===== config.mk =====
export PLATFORM = ihp-sg13g2
export DESIGN_NAME = request_encoder_8_to_3_flat
export DESIGN_NICKNAME = d
export VERILOG_FILES = /design/src/rtl/request_encoder_8_to_3_if.sv /design/src/rtl/request_encoder_8_to_3.sv /design/src/flat_wrapper.sv
export SDC_FILE = /design/constraint.sdc
export NUM_CORES = 1
export LEC_CHECK = 0
export BUFFER_PORTS_ARGS = -buffer_cell sg13g2_buf_2
export CORE_MARGIN = 18
export CORE_UTILIZATION = 30
export DETAILED_ROUTE_END_ITERATION = 16
export GPL_ROUTABILITY_DRIVEN = 0
export SYNTH_ARGS = -nofsm -noshare
export SYNTH_HDL_FRONTEND = slang
export SYNTH_SLANG_ARGS = --single-unit
export TNS_END_PERCENT = 5

===== constraint.sdc =====
create_clock -name clock -period 1.23 [get_ports clock]
set_clock_uncertainty 0.15 [all_clocks]
set_input_delay 0 -clock clock [delete_from_list [all_inputs] [get_ports clock]]
set_output_delay 0 -clock clock [all_outputs]
set_load 0.01 [all_outputs]

===== src/rtl/request_encoder_8_to_3_if.sv =====
// Request/grant bus of the 8-to-3 request encoder: request capture controls
// from the control unit, encoded index and pending state back from the encoder.
interface request_encoder_8_to_3_if;
  logic [0:7] request;
  logic       enable;
  logic       clear_all;
  logic       ready;
  logic [2:0] binary;
  logic       valid;
  logic [0:7] pending;

  modport master (
    output request, enable, clear_all, ready,
    input  binary, valid, pending
  );

  modport slave (
    input  request, enable, clear_all, ready,
    output binary, valid, pending
  );
endinterface


===== src/rtl/request_encoder_8_to_3.sv =====
// Sequential 8-to-3 encoder: sticky pending register feeding a valid/ready
// index stream, fixed or round-robin priority selected by ROUND_ROBIN.
module request_encoder_8_to_3 #(
  parameter bit ROUND_ROBIN = 1'b0
) (
  input logic                    clock,
  input logic                    reset_n,
  request_encoder_8_to_3_if.slave bus
);

  typedef enum logic {IDLE, VALID} state_t;

  state_t     state_q, state_d;
  logic [0:7] pending_q, pending_d;
  logic [2:0] binary_q, binary_d;
  logic [2:0] ptr_q, ptr_d;
  logic       valid_q, valid_d;
  logic [0:7] capture;
  logic [0:7] grant_mask;
  logic [0:7] rem;

  // Lowest set index of vec at or after start, wrapping 7 -> 0.
  function automatic logic [2:0] pick(input logic [0:7] vec, input logic [2:0] start);
    logic [2:0] idx;
    logic [2:0] result;
    result = 3'd0;
    for (int i = 7; i >= 0; i--) begin
      idx = start + 3'(i);
      if (vec[idx]) result = idx;
    end
    return result;
  endfunction

  always_comb begin
    // NOTE: every signal written here gets a default first so no path leaves it unassigned (no latches).
    capture        = bus.enable ? bus.request : '0;
    grant_mask     = '0;
    grant_mask[binary_q] = 1'b1;
    rem            = pending_q & ~grant_mask;
    state_d        = state_q;
    pending_d      = pending_q | capture;
    binary_d       = binary_q;
    valid_d        = valid_q;
    ptr_d          = ptr_q;

    case (state_q)
      IDLE: begin
        // Selection uses the pre-edge pending only; same-edge captures wait a cycle.
        if (pending_q != '0) begin
          state_d  = VALID;
          valid_d  = 1'b1;
          binary_d = pick(pending_q, ROUND_ROBIN ? ptr_q : 3'd0);
        end
      end
      VALID: begin
        if (bus.ready) begin
          // Capture is OR-ed after the clear, so a same-edge request re-arms the granted bit.
          pending_d = rem | capture;
          ptr_d     = binary_q + 3'd1;
          if (rem != '0) begin
            binary_d = pick(rem, ROUND_ROBIN ? (binary_q + 3'd1) : 3'd0);
          end else begin
            state_d  = IDLE;
            valid_d  = 1'b0;
            binary_d = 3'd0;
          end
        end
      end
      default: state_d = IDLE;
    endcase

    // Flush overrides captures and handshakes but leaves the rotation pointer alone.
    if (bus.clear_all) begin
      pending_d = '0;
      state_d   = IDLE;
      valid_d   = 1'b0;
      binary_d  = 3'd0;
      ptr_d     = ptr_q;
    end
  end

  always_ff @(posedge clock or negedge reset_n) begin
    if (!reset_n) begin
      state_q   <= IDLE;
      pending_q <= '0;
      binary_q  <= 3'd0;
      valid_q   <= 1'b0;
      ptr_q     <= 3'd0;
    end else begin
      // NOTE: non-blocking assignments so every register samples pre-edge values.
      state_q   <= state_d;
      pending_q <= pending_d;
      binary_q  <= binary_d;
      valid_q   <= valid_d;
      ptr_q     <= ptr_d;
    end
  end

  assign bus.binary  = binary_q;
  assign bus.valid   = valid_q;
  assign bus.pending = pending_q;

endmodule


===== src/flat_wrapper.sv =====
// flat-port wrapper written by rule: the top's interface ports become plain ports
module request_encoder_8_to_3_flat 
#(
  parameter bit ROUND_ROBIN = 1'b0
)
  (clock, reset_n, bus_request, bus_enable, bus_clear_all, bus_ready, bus_binary, bus_valid, bus_pending);
  request_encoder_8_to_3_if bus_i ();
  input logic clock;
  input logic reset_n;
  input wire logic [$bits(bus_i.request)-1:0] bus_request;
  input wire logic [$bits(bus_i.enable)-1:0] bus_enable;
  input wire logic [$bits(bus_i.clear_all)-1:0] bus_clear_all;
  input wire logic [$bits(bus_i.ready)-1:0] bus_ready;
  output wire logic [$bits(bus_i.binary)-1:0] bus_binary;
  output wire logic [$bits(bus_i.valid)-1:0] bus_valid;
  output wire logic [$bits(bus_i.pending)-1:0] bus_pending;
  assign bus_i.request = bus_request;
  assign bus_i.enable = bus_enable;
  assign bus_i.clear_all = bus_clear_all;
  assign bus_i.ready = bus_ready;
  assign bus_binary = bus_i.binary;
  assign bus_valid = bus_i.valid;
  assign bus_pending = bus_i.pending;
  request_encoder_8_to_3 #(.ROUND_ROBIN(ROUND_ROBIN)) u_core (.clock(clock), .reset_n(reset_n), .bus(bus_i));
endmodule

==> out/results.tsv, run 1 <==
stage	metric	value	unit
clocking	root_buffer	buf_4	
run	maxCapViolCount	0	
final_layout	layout.area.seq	642	um2
global_route	first_global_vias	1144	
floorplanning	tap-cell-count	0	
detailed_routing	post-route-drc-count	0	
detailed_routing	ant_nets	0	
timing	worst_pin_slew	0.228	ns
timing	fmax	839	MHz
global_route	grt_start_max_net_pins	9	
worst_setup_path	path_cells	buf_2 -> nor2_1 -> a221oi_1 -> buf_1 -> nor3_1 -> a21o_1	
timing	drv_fanout	0	
clocking	cts_num_sinks	13	
worst_setup_path	worst-r2r-setup-slack	0.04	ns
synthesis	netlist_area	1800	um2
clocking	clock_latency	0.17	ns
worst_setup_path	cp_top_family	compound AO/OA/AOI/OAI gates	
timing	hold_violations	0	
timing	rsz0062_at_grt	yes	
synthesis	synth_comb_area_leader	simple AND/OR/NAND/NOR gates	
final_layout	final_area	2530	um2
detailed_routing	dr_total_vias	1133	
worst_setup_path	startpoint_type	flop	
clocking	cts_inserted_buffers	3	
floorplanning	ios	25	
final_layout	num_antenna_cells	0	
detailed_routing	drt-total-wl	4210	um
worst_setup_path	crit_required	1.15	ns
clocking	clock_path_buffers	2	
pwr	cellLeakagePower	220	nW
floorplanning	num_rows	20	
synthesis	synth_seq_area_share	35.3	%
synthesis	postSynthAreaPerCell	14.0	um2
synthesis	yosys.area_share.simple	29.2	%
floorplanning	dieArea	12900	um2
clocking	htree_levels	1	
pwr	power-per-cell-area	489	nW/um2
worst_hold_path	hold_class	flop to flop	
worst_setup_path	slowest_stage	a221oi_1	
final_layout	fin_cells	199	
floorplanning	die_h	114	um
detailed_routing	vias_per_cell	5.69	
final_layout	multiInputGateArea	1030	um2
timing	min_period_over_period	96.9	%
placement	dp.cells	172	
timing	whs	0.188	ns
synthesis	synth_cells	129	
final_layout	area_delta_synth_final	40.4	%
worst_setup_path	cp_num_buf_inv	2	
worst_setup_path	critical_path_class	flop to flop	
timing	slew_violations	0	
final_layout	layout-drive-gt1-share	22.1	%
status	status	complete, no violations	
global_route	use_metal2	11.6	%
clocking	cts_tree	done	
global_route	grtUsageTotal	4.64	%
global_route	use_metal4	0	%
global_route	grt_pass1_wl	6800	um
synthesis	syn_nets	142	
final_layout	finalNetCount	213	
placement	dp_hpwl	3290	um
floorplanning	start_util	30.9	%
placement	numPortBuffers	24	
global_route	overflow	0	
synthesis	yosysWarnings	1	
floorplanning	core	5840	um2
detailed_routing	drtIter0Drc	94	
worst_setup_path	max_stage_delay	0.23	ns
global_route	grt.busiest_layer	Metal2	
detailed_routing	wl_per_cell	21.2	um
synthesis	yosys.cell_types.count	27	
timing	slew_headroom	90.9	%
timing	min_period	1.19	ns
synthesis	synthMuxAreaShare	2.01	%
clocking	clk_transition_reported_paths	0.05	ns
detailed_routing	firstDrtPassIters	4	
final_layout	fill_cells	377	
synthesis	synth_flop_cell	dfrbpq_1	
synthesis	synthXorXnorAreaFrac	0	%
global_route	antenna_found_initial	0	
timing	setup_viol	0	
worst_setup_path	crit_arrival	1.11	ns
worst_setup_path	crit_fanout	6	
placement	dpl-instance-area	2120	um2
pwr	irDropWorstVdd	5330	uV
worst_setup_path	endpoint_kind	flop	
floorplanning	fp.dieW	114	um
synthesis	ys_seq_elements	13	
global_route	gr-usage-metal3	7.42	%
synthesis	synth_compound_area_share	25.1	%
## flip-flops by register name, summed over array words and instances, names as in the netlist
name and cells:
u_core.bus.pending 8, u_core.state_q 1, u_core.bus.valid 1, u_core.bus.binary 3
## repair_timing
item	CTS	global route
gates resized for setup	0	6
setup buffers	1	3
pin swaps	1	4
setup endpoints to repair	2	5
endpoints found under the hold margin	17	0
hold buffers	19	0
## synth_stat cells (4+ instances only)
master / count / area [um2]
a21oi_1: 16 / 145
a21o_1: 4 / 50.8
buf_8: 4 / 94.3
inv_1: 9 / 49.0
nor3_1: 4 / 36.3
dfrbpq_1: 13 / 637
a221oi_1: 4 / 58.1
nand3_1: 4 / 36.3
nand2_1: 14 / 102
or2_1: 5 / 45.4
o21ai_1: 18 / 163
nor2_1: 7 / 50.8
## cell type report
type | instances | share of cell area, %
inverters | 9 | 1.93
clock buffers | 3 | 1.72
repair buffers | 71 | 30.2
multi-input cells | 102 | 40.6
flip-flops and latches | 13 | 25.4
clock inverters | 1 | 0.215
## cells in the final DEF (no fill, tap or decap), drive strengths merged, types with 5 or more instances in the layout
cell type	n
or2	5
buf	55
nand2	14
nor3	5
dfrbpq	13
a21oi	17
inv	10
o21ai	18
nor2	7
dlygate4sd3	19
## metrics by stage
stage / setup TNS, ns / util, % / total power [mW] / setup WS [ns]
3_3_place_gp: -0.00259 / 36.4 / 1.01 / -0.00259
5_1_grt: -0.100 / 43.4 / 1.30 / -0.0350
4_1_cts: 0 / 42.6 / 1.23 / 0.00472
6_report: 0 / 43.4 / 1.24 / 0.0384
3_5_place_dp: -0.0505 / 36.4 / 1.01 / -0.0397
2_1_floorplan: 0 / - / 0.893 / 0.0987
## layer usage
| layer | routed length (um) | up-vias |
|---|---|---|
| Metal5 | 0 | - |
| Metal4 | 82 | 0 |
| Metal3 | 1930 | 19 |
| Metal2 | 2190 | 504 |
| Metal1 | - | 610 |
## final timing paths
| check | from | endpoint | cells past startpoint |
|---|---|---|---|
| min | u_core.bus.valid | u_core.bus.valid | 2 |
| max in group asynchronous | reset_n | u_core.bus.pending[3] | 3 |
| max reg2reg | u_core.bus.binary[1] | u_core.bus.binary[1] | 6 |
| min reg2reg | u_core.bus.valid | u_core.bus.valid | 2 |
| min in group asynchronous | reset_n | u_core.bus.binary[2] | 2 |
| max | u_core.bus.binary[1] | u_core.bus.binary[1] | 6 |
## logic make-up (layout without fill, tap and decap cells)
kind of cell | count (synthesis) | after routing
AOI/OAI and AO/OA | 45 | 45
buffers and inverters | 14 | 84
DFF | 13 | 13
muxes | 2 | 2
and+or+nand+nor | 55 | 55
## worst min-delay path: stages, from the launching register on
cell and delay, ns:
dfrbpq_1 0.19, inv_1 0.05, a221oi_1 0.07
## power breakdown
part / internal, mW / switching (mW)
registers: 0.625 / 0.0358
clock network: 0.0925 / 0.0905
logic: 0.201 / 0.195
Note: power is estimated with default switching activity, not from simulation.
==> inputs of run 2 (changes only) <==
Settings changed: ABC_AREA from default to 1.
==> run 2 against run 1 <==
  * Clock power is essentially flat
  * Worst setup slack improved by 0.017 ns
  * Hold slack got worse by 0.046 ns
  * Final cell count decreased by 14%
  * Fmax increased by 1.5%
  * Combinational power up 57%
  * Flip-flop and latch count is the same
  * Largest power group unchanged
  * Non-clock buffer count shrank 14
  * Power grew 31%
  * Register-to-register slack better by 0.03 ns
  * Largest cell class unchanged
  * Die area down 12%
  * Via count shrank 16%
==> out/results.tsv, run 2 <==
stage	metric	value	unit
clocking	cts_tree	done	
worst_setup_path	startpoint_type	input pin	
floorplanning	start_util	31.2	%
floorplanning	core	4740	um2
detailed_routing	drt-total-wl	3510	um
clocking	clock_latency	0.18	ns
global_route	grt_start_max_net_pins	9	
timing	min_period	1.17	ns
worst_setup_path	cp_top_family	buffers and inverters	
pwr	switching_share	32.4	%
final_layout	largest_reg_flops	8	
final_layout	final_common_cell	buf_2	
timing	hold_violations	0	
clocking	cts_inserted_buffers	3	
worst_setup_path	endpoint_kind	flop	
synthesis	ys_seq_elements	13	
timing	setup_viol	0	
synthesis	synth_flop_cell	dfrbpq_1	
clocking	htree_levels	1	
global_route	antenna_found_initial	0	
timing	final.setup.tns	0	ns
worst_hold_path	hold_class	flop to flop	
detailed_routing	wirelength_metal2	1860	um
floorplanning	ios	25	
timing	fin_ws	0.0556	ns
timing	fmax	851	MHz
worst_hold_path	hold_start	u_core.bus.valid	
timing	worst_pin_slew	0.243	ns
synthesis	netlist_area	1480	um2
timing	rsz0062_at_grt	yes	
detailed_routing	ant_nets	0	
worst_setup_path	worst-r2r-setup-slack	0.07	ns
synthesis	synth_cells	111	
timing	slew_violations	0	
detailed_routing	vias_per_cell	5.55	
placement	dp.cells	149	
floorplanning	die_h	106	um
floorplanning	num_rows	18	
worst_setup_path	crit_arrival	1.08	ns
final_layout	final_area	2090	um2
worst_setup_path	rr_endpoint	u_core.bus.valid	
worst_setup_path	slowest_stage	dlygate4sd3_1	
clocking	clk_transition_reported_paths	0.05	ns
placement	pre_cts_slack	0.0291	ns
worst_setup_path	cp_num_buf_inv	6	
status	status	complete, no violations	
worst_setup_path	critPathCapture	u_core.bus.valid	
final_layout	finalNetCount	185	
final_layout	area_delta_synth_final	41.6	%
global_route	grt_pass1_wl	5710	um
floorplanning	tap-cell-count	0	
final_layout	final_cell_mix	26 x buf_2, 19 x nand2_1, 19 x buf_1, 14 x a21oi_1, 12 x dlygate4sd3_1	
detailed_routing	drtIter0Drc	41	
worst_setup_path	critPathLaunch	bus_clear_all	
synthesis	synth_top_area_share	43.1	%
final_layout	layout-drive-gt1-share	29.2	%
global_route	first_global_vias	962	
global_route	grtUsageTotal	4.67	%
synthesis	yosys-top-cells-area	dfrbpq_1 43%, nand2_1 9.3%, a21oi_1 8.6%	
detailed_routing	firstDrtPassIters	4	
worst_setup_path	path_cells	dlygate4sd3_1 -> buf_2 -> inv_2 -> nand2_1 -> inv_2 -> nand2b_1 -> o21ai_1 -> buf_2 -> inv_2 -> nand2_2 -> nand2_2 -> nand2_2	
run	maxCapViolCount	0	
worst_setup_path	timing.rr.start	u_core.bus.binary[2]	
pwr	p_comb_share	38.3	%
placement	dpl-instance-area	1790	um2
clocking	clock_path_buffers	2	
synthesis	yosysMostFrequentCell	nand2_1	
detailed_routing	route.metal4.wl	100	um
timing	slew_headroom	90.3	%
synthesis	postSynthAreaPerCell	13.3	um2
pwr	p_seq_share	50.4	%
worst_setup_path	worst-path-stages	12	
pwr	irDropWorstVdd	7370	uV
placement	numPortBuffers	24	
timing	drv_fanout	0	
synthesis	yosysWarnings	1	
synthesis	yosys.area.top_type	dfrbpq_1	
placement	dp_hpwl	2780	um
detailed_routing	wl_per_cell	20.5	um
detailed_routing	post-route-drc-count	0	
pwr	power-per-cell-area	777	nW/um2
worst_setup_path	critical_path_class	input pin to flop	
floorplanning	dieArea	11300	um2
final_layout	num_antenna_cells	0	
pwr	p_int	1.10	mW
pwr	p_clk_share	11.3	%
global_route	overflow	0	
synthesis	synth_seq_area_share	43.1	%
worst_setup_path	max_stage_delay	0.36	ns
worst_setup_path	crit_required	1.14	ns
detailed_routing	dr_total_vias	949	
floorplanning	fp.dieW	106	um
final_layout	fill_cells	298	
timing	whs	0.142	ns
clocking	root_buffer	buf_4	
detailed_routing	wl_metal3	1550	um
pwr	cellLeakagePower	178	nW
worst_setup_path	reg2regPathDepth	9	
synthesis	synthTopCellsByCount	19 x nand2_1, 14 x a21oi_1, 13 x dfrbpq_1, 11 x o21ai_1, 10 x inv_1	
pwr	power_switching	527	uW
synthesis	syn_nets	124	
timing	min_period_over_period	95.5	%
clocking	cts_num_sinks	13	
worst_setup_path	crit_fanout	4	
final_layout	fin_cells	171	
synthesis	yosys.cell_types.count	17	
[run 2: metal layers]
layer   vias up  share of wire (%)  GRT usage, %
Metal1      501                  -             -
Metal5        -                  0             0
Metal4        0                2.8             0
Metal2      427                 53          12.5
Metal3       21                 44          6.86
[run 2: how the worst min path moves through the flow]
stage | slack (ns) | cells after the start | end
after floorplan | -0.05 | 0 | u_core.bus.binary[0]
after global placement | 0.08 | 1 | u_core.bus.binary[0]
after detailed placement | 0.08 | 1 | u_core.bus.binary[0]
after CTS | 0.14 | 2 | u_core.bus.valid
after global routing | 0.16 | 2 | u_core.bus.valid
final | 0.14 | 2 | u_core.bus.valid
[run 2: repair_timing]
item	in CTS	in global routing
setup endpoints to repair	0	5
setup buffers	0	6
hold endpoints to repair	16	0
hold buffers	12	0
gates resized for setup	0	6
[run 2: cells by family (layout without fill, tap and decap cells)]
logic type      Yosys count  after routing  share of synthesized area (%)
compound gates           34             34                           21.9
flops                    13             13                           43.1
buf+inv                  17             77                           8.10
simple gates             47             47                           26.9
[run 2: worst reg2reg max path, stage by stage, from the launching register on]
cell and delay (ns):
dfrbpq_2 0.24, nand2_2 0.07, o21ai_1 0.16, nand2_1 0.10, nor2_2 0.07, nand3_1 0.09, nand2_2 0.05, nand2_2 0.05
nand2_2 0.03, nand2_2 0.03
[run 2: per-stage QoR]
stage	util (%)	power, mW
after global routing	44.2	1.73
after floorplan	-	1.15
after detailed placement	37.8	1.38
final	44.2	1.63
after global placement	37.8	1.38
after CTS	43.0	1.59
[run 2: layout make-up]
| class | count | area (um2) | share of cell area, % |
|---|---|---|---|
| Clock inverter | 1 | 5.44 | 0.260 |
| Timing Repair Buffer | 57 | 570 | 27.2 |
| Inverter | 16 | 105 | 5.03 |
| Sequential cell | 13 | 644 | 30.8 |
| Clock buffer | 3 | 43.5 | 2.08 |
| Multi-Input combinational cell | 81 | 726 | 34.7 |
[run 2: power by group through the flow]
stage | clock network, mW | logic (mW) | registers, mW
after global routing | 0.201 | 0.697 | 0.834
after detailed placement | 0 | 0.563 | 0.821
after global placement | 0 | 0.564 | 0.813
after floorplan | 0 | 0.313 | 0.840
after CTS | 0.191 | 0.590 | 0.814
final | 0.184 | 0.623 | 0.819
==> inputs of run 3 (changes only) <==
Clock period 1.23 ns to 1 ns, I/O delays scaled along.
==> run 3 against run 2 <==
  * The run now ends with negative setup slack unresolved
  * Clock power is 26% higher
  * Register-to-register slack worse by 0.26 ns
  * Critical path depth is 2 lower
  * Non-clock buffer count is 27 higher
  * Routed wire length is 11% higher
  * Via count is 11% higher
  * Flip-flop and latch count stayed put
==> out/results.tsv, run 3 (synthesis results as in run 2) <==
stage	metric	value	unit
status	status	finished with violations	
status	violations	negative setup slack	
detailed_routing	firstDrtPassIters	4	
timing	fmax	839	MHz
clocking	cts_tree	done	
worst_setup_path	critical_path_class	flop to flop	
worst_setup_path	worst-path-stages	10	
final_layout	final_cell_mix	45 x buf_1, 28 x buf_2, 17 x nand2_1, 14 x a21oi_1	
final_layout	layout-drive-gt1-share	27.3	%
clocking	root_buffer	buf_4	
worst_setup_path	critPathLaunch	u_core.bus.binary[1]	
detailed_routing	wirelength_metal2	2120	um
clocking	cts_inserted_buffers	3	
detailed_routing	top_layer	Metal4	
global_route	antenna_found_initial	0	
worst_setup_path	crit_required	0.92	ns
timing	drv_fanout	0	
timing	worst_pin_slew	0.165	ns
floorplanning	die_h	106	um
pwr	irDropWorstVdd	9910	uV
detailed_routing	wl_metal3	1570	um
worst_hold_path	hold_path_depth	6	
global_route	overflow	0	
worst_setup_path	max_stage_delay	0.22	ns
pwr	power-per-cell-area	928	nW/um2
final_layout	finalNetCount	212	
worst_setup_path	rr_endpoint	u_core.bus.valid	
clocking	clock_latency	0.18	ns
clocking	htree_levels	1	
global_route	grtUsageTotal	5.22	%
worst_setup_path	reg2regPathDepth	10	
clocking	clock_path_buffers	2	
detailed_routing	drtIter0Drc	76	
worst_setup_path	path_cells	inv_4 -> nand2_2 -> o21ai_1 -> nand2_1 -> nor2_2 -> nand3_1 -> nand2_2 -> nand2_2 -> nand2_2 -> nand2_2	
worst_setup_path	worst-r2r-setup-slack	-0.19	ns
worst_setup_path	slowest_stage	dfrbpq_2	
global_route	first_global_vias	1072	
timing	slew_violations	0	
floorplanning	num_rows	18	
worst_setup_path	cpMostUsedCell	nand2_2	
detailed_routing	route.metal4.wl	217	um
clocking	clk_transition_reported_paths	0.05	ns
timing	rsz0062_at_grt	yes	
final_layout	fin_util	48.4	%
timing	hold_violations	0	
timing	slew_headroom	93.4	%
final_layout	final_common_cell	buf_1	
timing	min_period	1.19	ns
worst_setup_path	cp_num_buf_inv	1	
run	maxCapViolCount	0	
timing	min_period_over_period	119	%
worst_setup_path	timing.rr.start	u_core.bus.binary[1]	
floorplanning	tap-cell-count	0	
worst_setup_path	crit_arrival	1.11	ns
detailed_routing	vias_per_cell	5.30	
worst_hold_path	hold_class	input pin to flop	
floorplanning	dieArea	11300	um2
placement	dp_hpwl	3040	um
global_route	grt_start_max_net_pins	9	
worst_setup_path	startpoint_type	flop	
detailed_routing	wl_per_cell	19.7	um
worst_setup_path	critPathCapture	u_core.bus.valid	
final_layout	area_delta_synth_final	55.0	%
detailed_routing	dr_total_vias	1049	
worst_setup_path	endpoint_kind	flop	
detailed_routing	drt-total-wl	3910	um
detailed_routing	post-route-drc-count	0	
final_layout	num_antenna_cells	0	
pwr	cellLeakagePower	166	nW
floorplanning	fp.dieW	106	um
worst_setup_path	crit_fanout	6	
floorplanning	core	4740	um2
timing	setup_viol	5	
final_layout	largest_reg_flops	8	
placement	numPortBuffers	24	
timing	fin_ws	-0.192	ns
pwr	power	2.13	mW
worst_setup_path	cp_top_family	simple AND/OR/NAND/NOR gates	
global_route	grt_pass1_wl	6430	um
detailed_routing	ant_nets	0	
clocking	cts_num_sinks	13	
floorplanning	start_util	31.2	%
floorplanning	ios	25	
## run 3: cell types whose count changed in the layout (fill, tap and decap cells not counted), sizes merged
| cell | change |
|---|---|
| buf | +28 |
| dlygate4sd3 | -1 |
## run 3: worst min-delay path by stage
stage | from | endpoint
after floorplan | reset_n | u_core.bus.pending[0]
after global placement | reset_n | u_core.bus.pending[0]
after detailed placement | reset_n | u_core.bus.pending[0]
after CTS | bus_clear_all | u_core.bus.binary[2]
after global routing | bus_clear_all | u_core.bus.binary[2]
final | bus_clear_all | u_core.bus.binary[2]
## run 3: metrics by stage
| stage | TNS [ns] | cells | worst slack (ns) | hold slack (ns) | instance area, um2 |
|---|---|---|---|---|---|
| 3_3_place_gp | -0.573 | 179 | -0.140 | 0.0818 | 2020 |
| 2_1_floorplan | -0.318 | 111 | -0.0910 | -0.0530 | 1480 |
| 6_report | -0.765 | 198 | -0.192 | 0.00440 | 2290 |
| 5_1_grt | -1.33 | 198 | -0.278 | 0.0238 | 2290 |
| 4_1_cts | -0.647 | 197 | -0.162 | 0.000410 | 2280 |
| 3_5_place_dp | -0.698 | 179 | -0.166 | 0.0908 | 2020 |
## run 3: per-layer routing
| metal | vias to the layer above | track usage, % |
|---|---|---|
| Metal1 | 555 | - |
| Metal2 | 462 | 14.4 |
| Metal3 | 32 | 7.42 |
| Metal4 | 0 | 0 |
| Metal5 | - | 0 |
## run 3: area by class of cell
| class | instances | area, um2 |
|---|---|---|
| sequential | 13 | 642 |
| multi-input combinational | 81 | 735 |
| clock inverter | 1 | 5.44 |
| clock buffer | 3 | 43.5 |
| timing repair buffer | 84 | 760 |
| inverter | 16 | 105 |
| fill | 295 | 2440 |
## run 3: power by group
part | internal (mW) | switching (mW)
Clock | 0.114 | 0.117
Combinational | 0.418 | 0.486
Sequential | 0.907 | 0.0857
Total | 1.44 | 0.689
## run 3: timing repair
action / 4_1_cts / 5_1_grt
hold buffers: 11 / 0
hold endpoints to repair: 14 / 0
pin swaps: 4 / 6
setup buffers: 3 / 1
endpoints found under the setup margin: 5 / 7
resized for setup: 1 / 3
gates cloned: 0 / 0
## run 3: worst reg2reg max path, delay by kind of cell (launching register included)
family,cells,stage delay (ns)
AO/OA/AOI/OAI,1,0.17
AND/OR/NAND/NOR,8,0.51
buffers and inverters,1,0.03
flip-flops,1,0.22
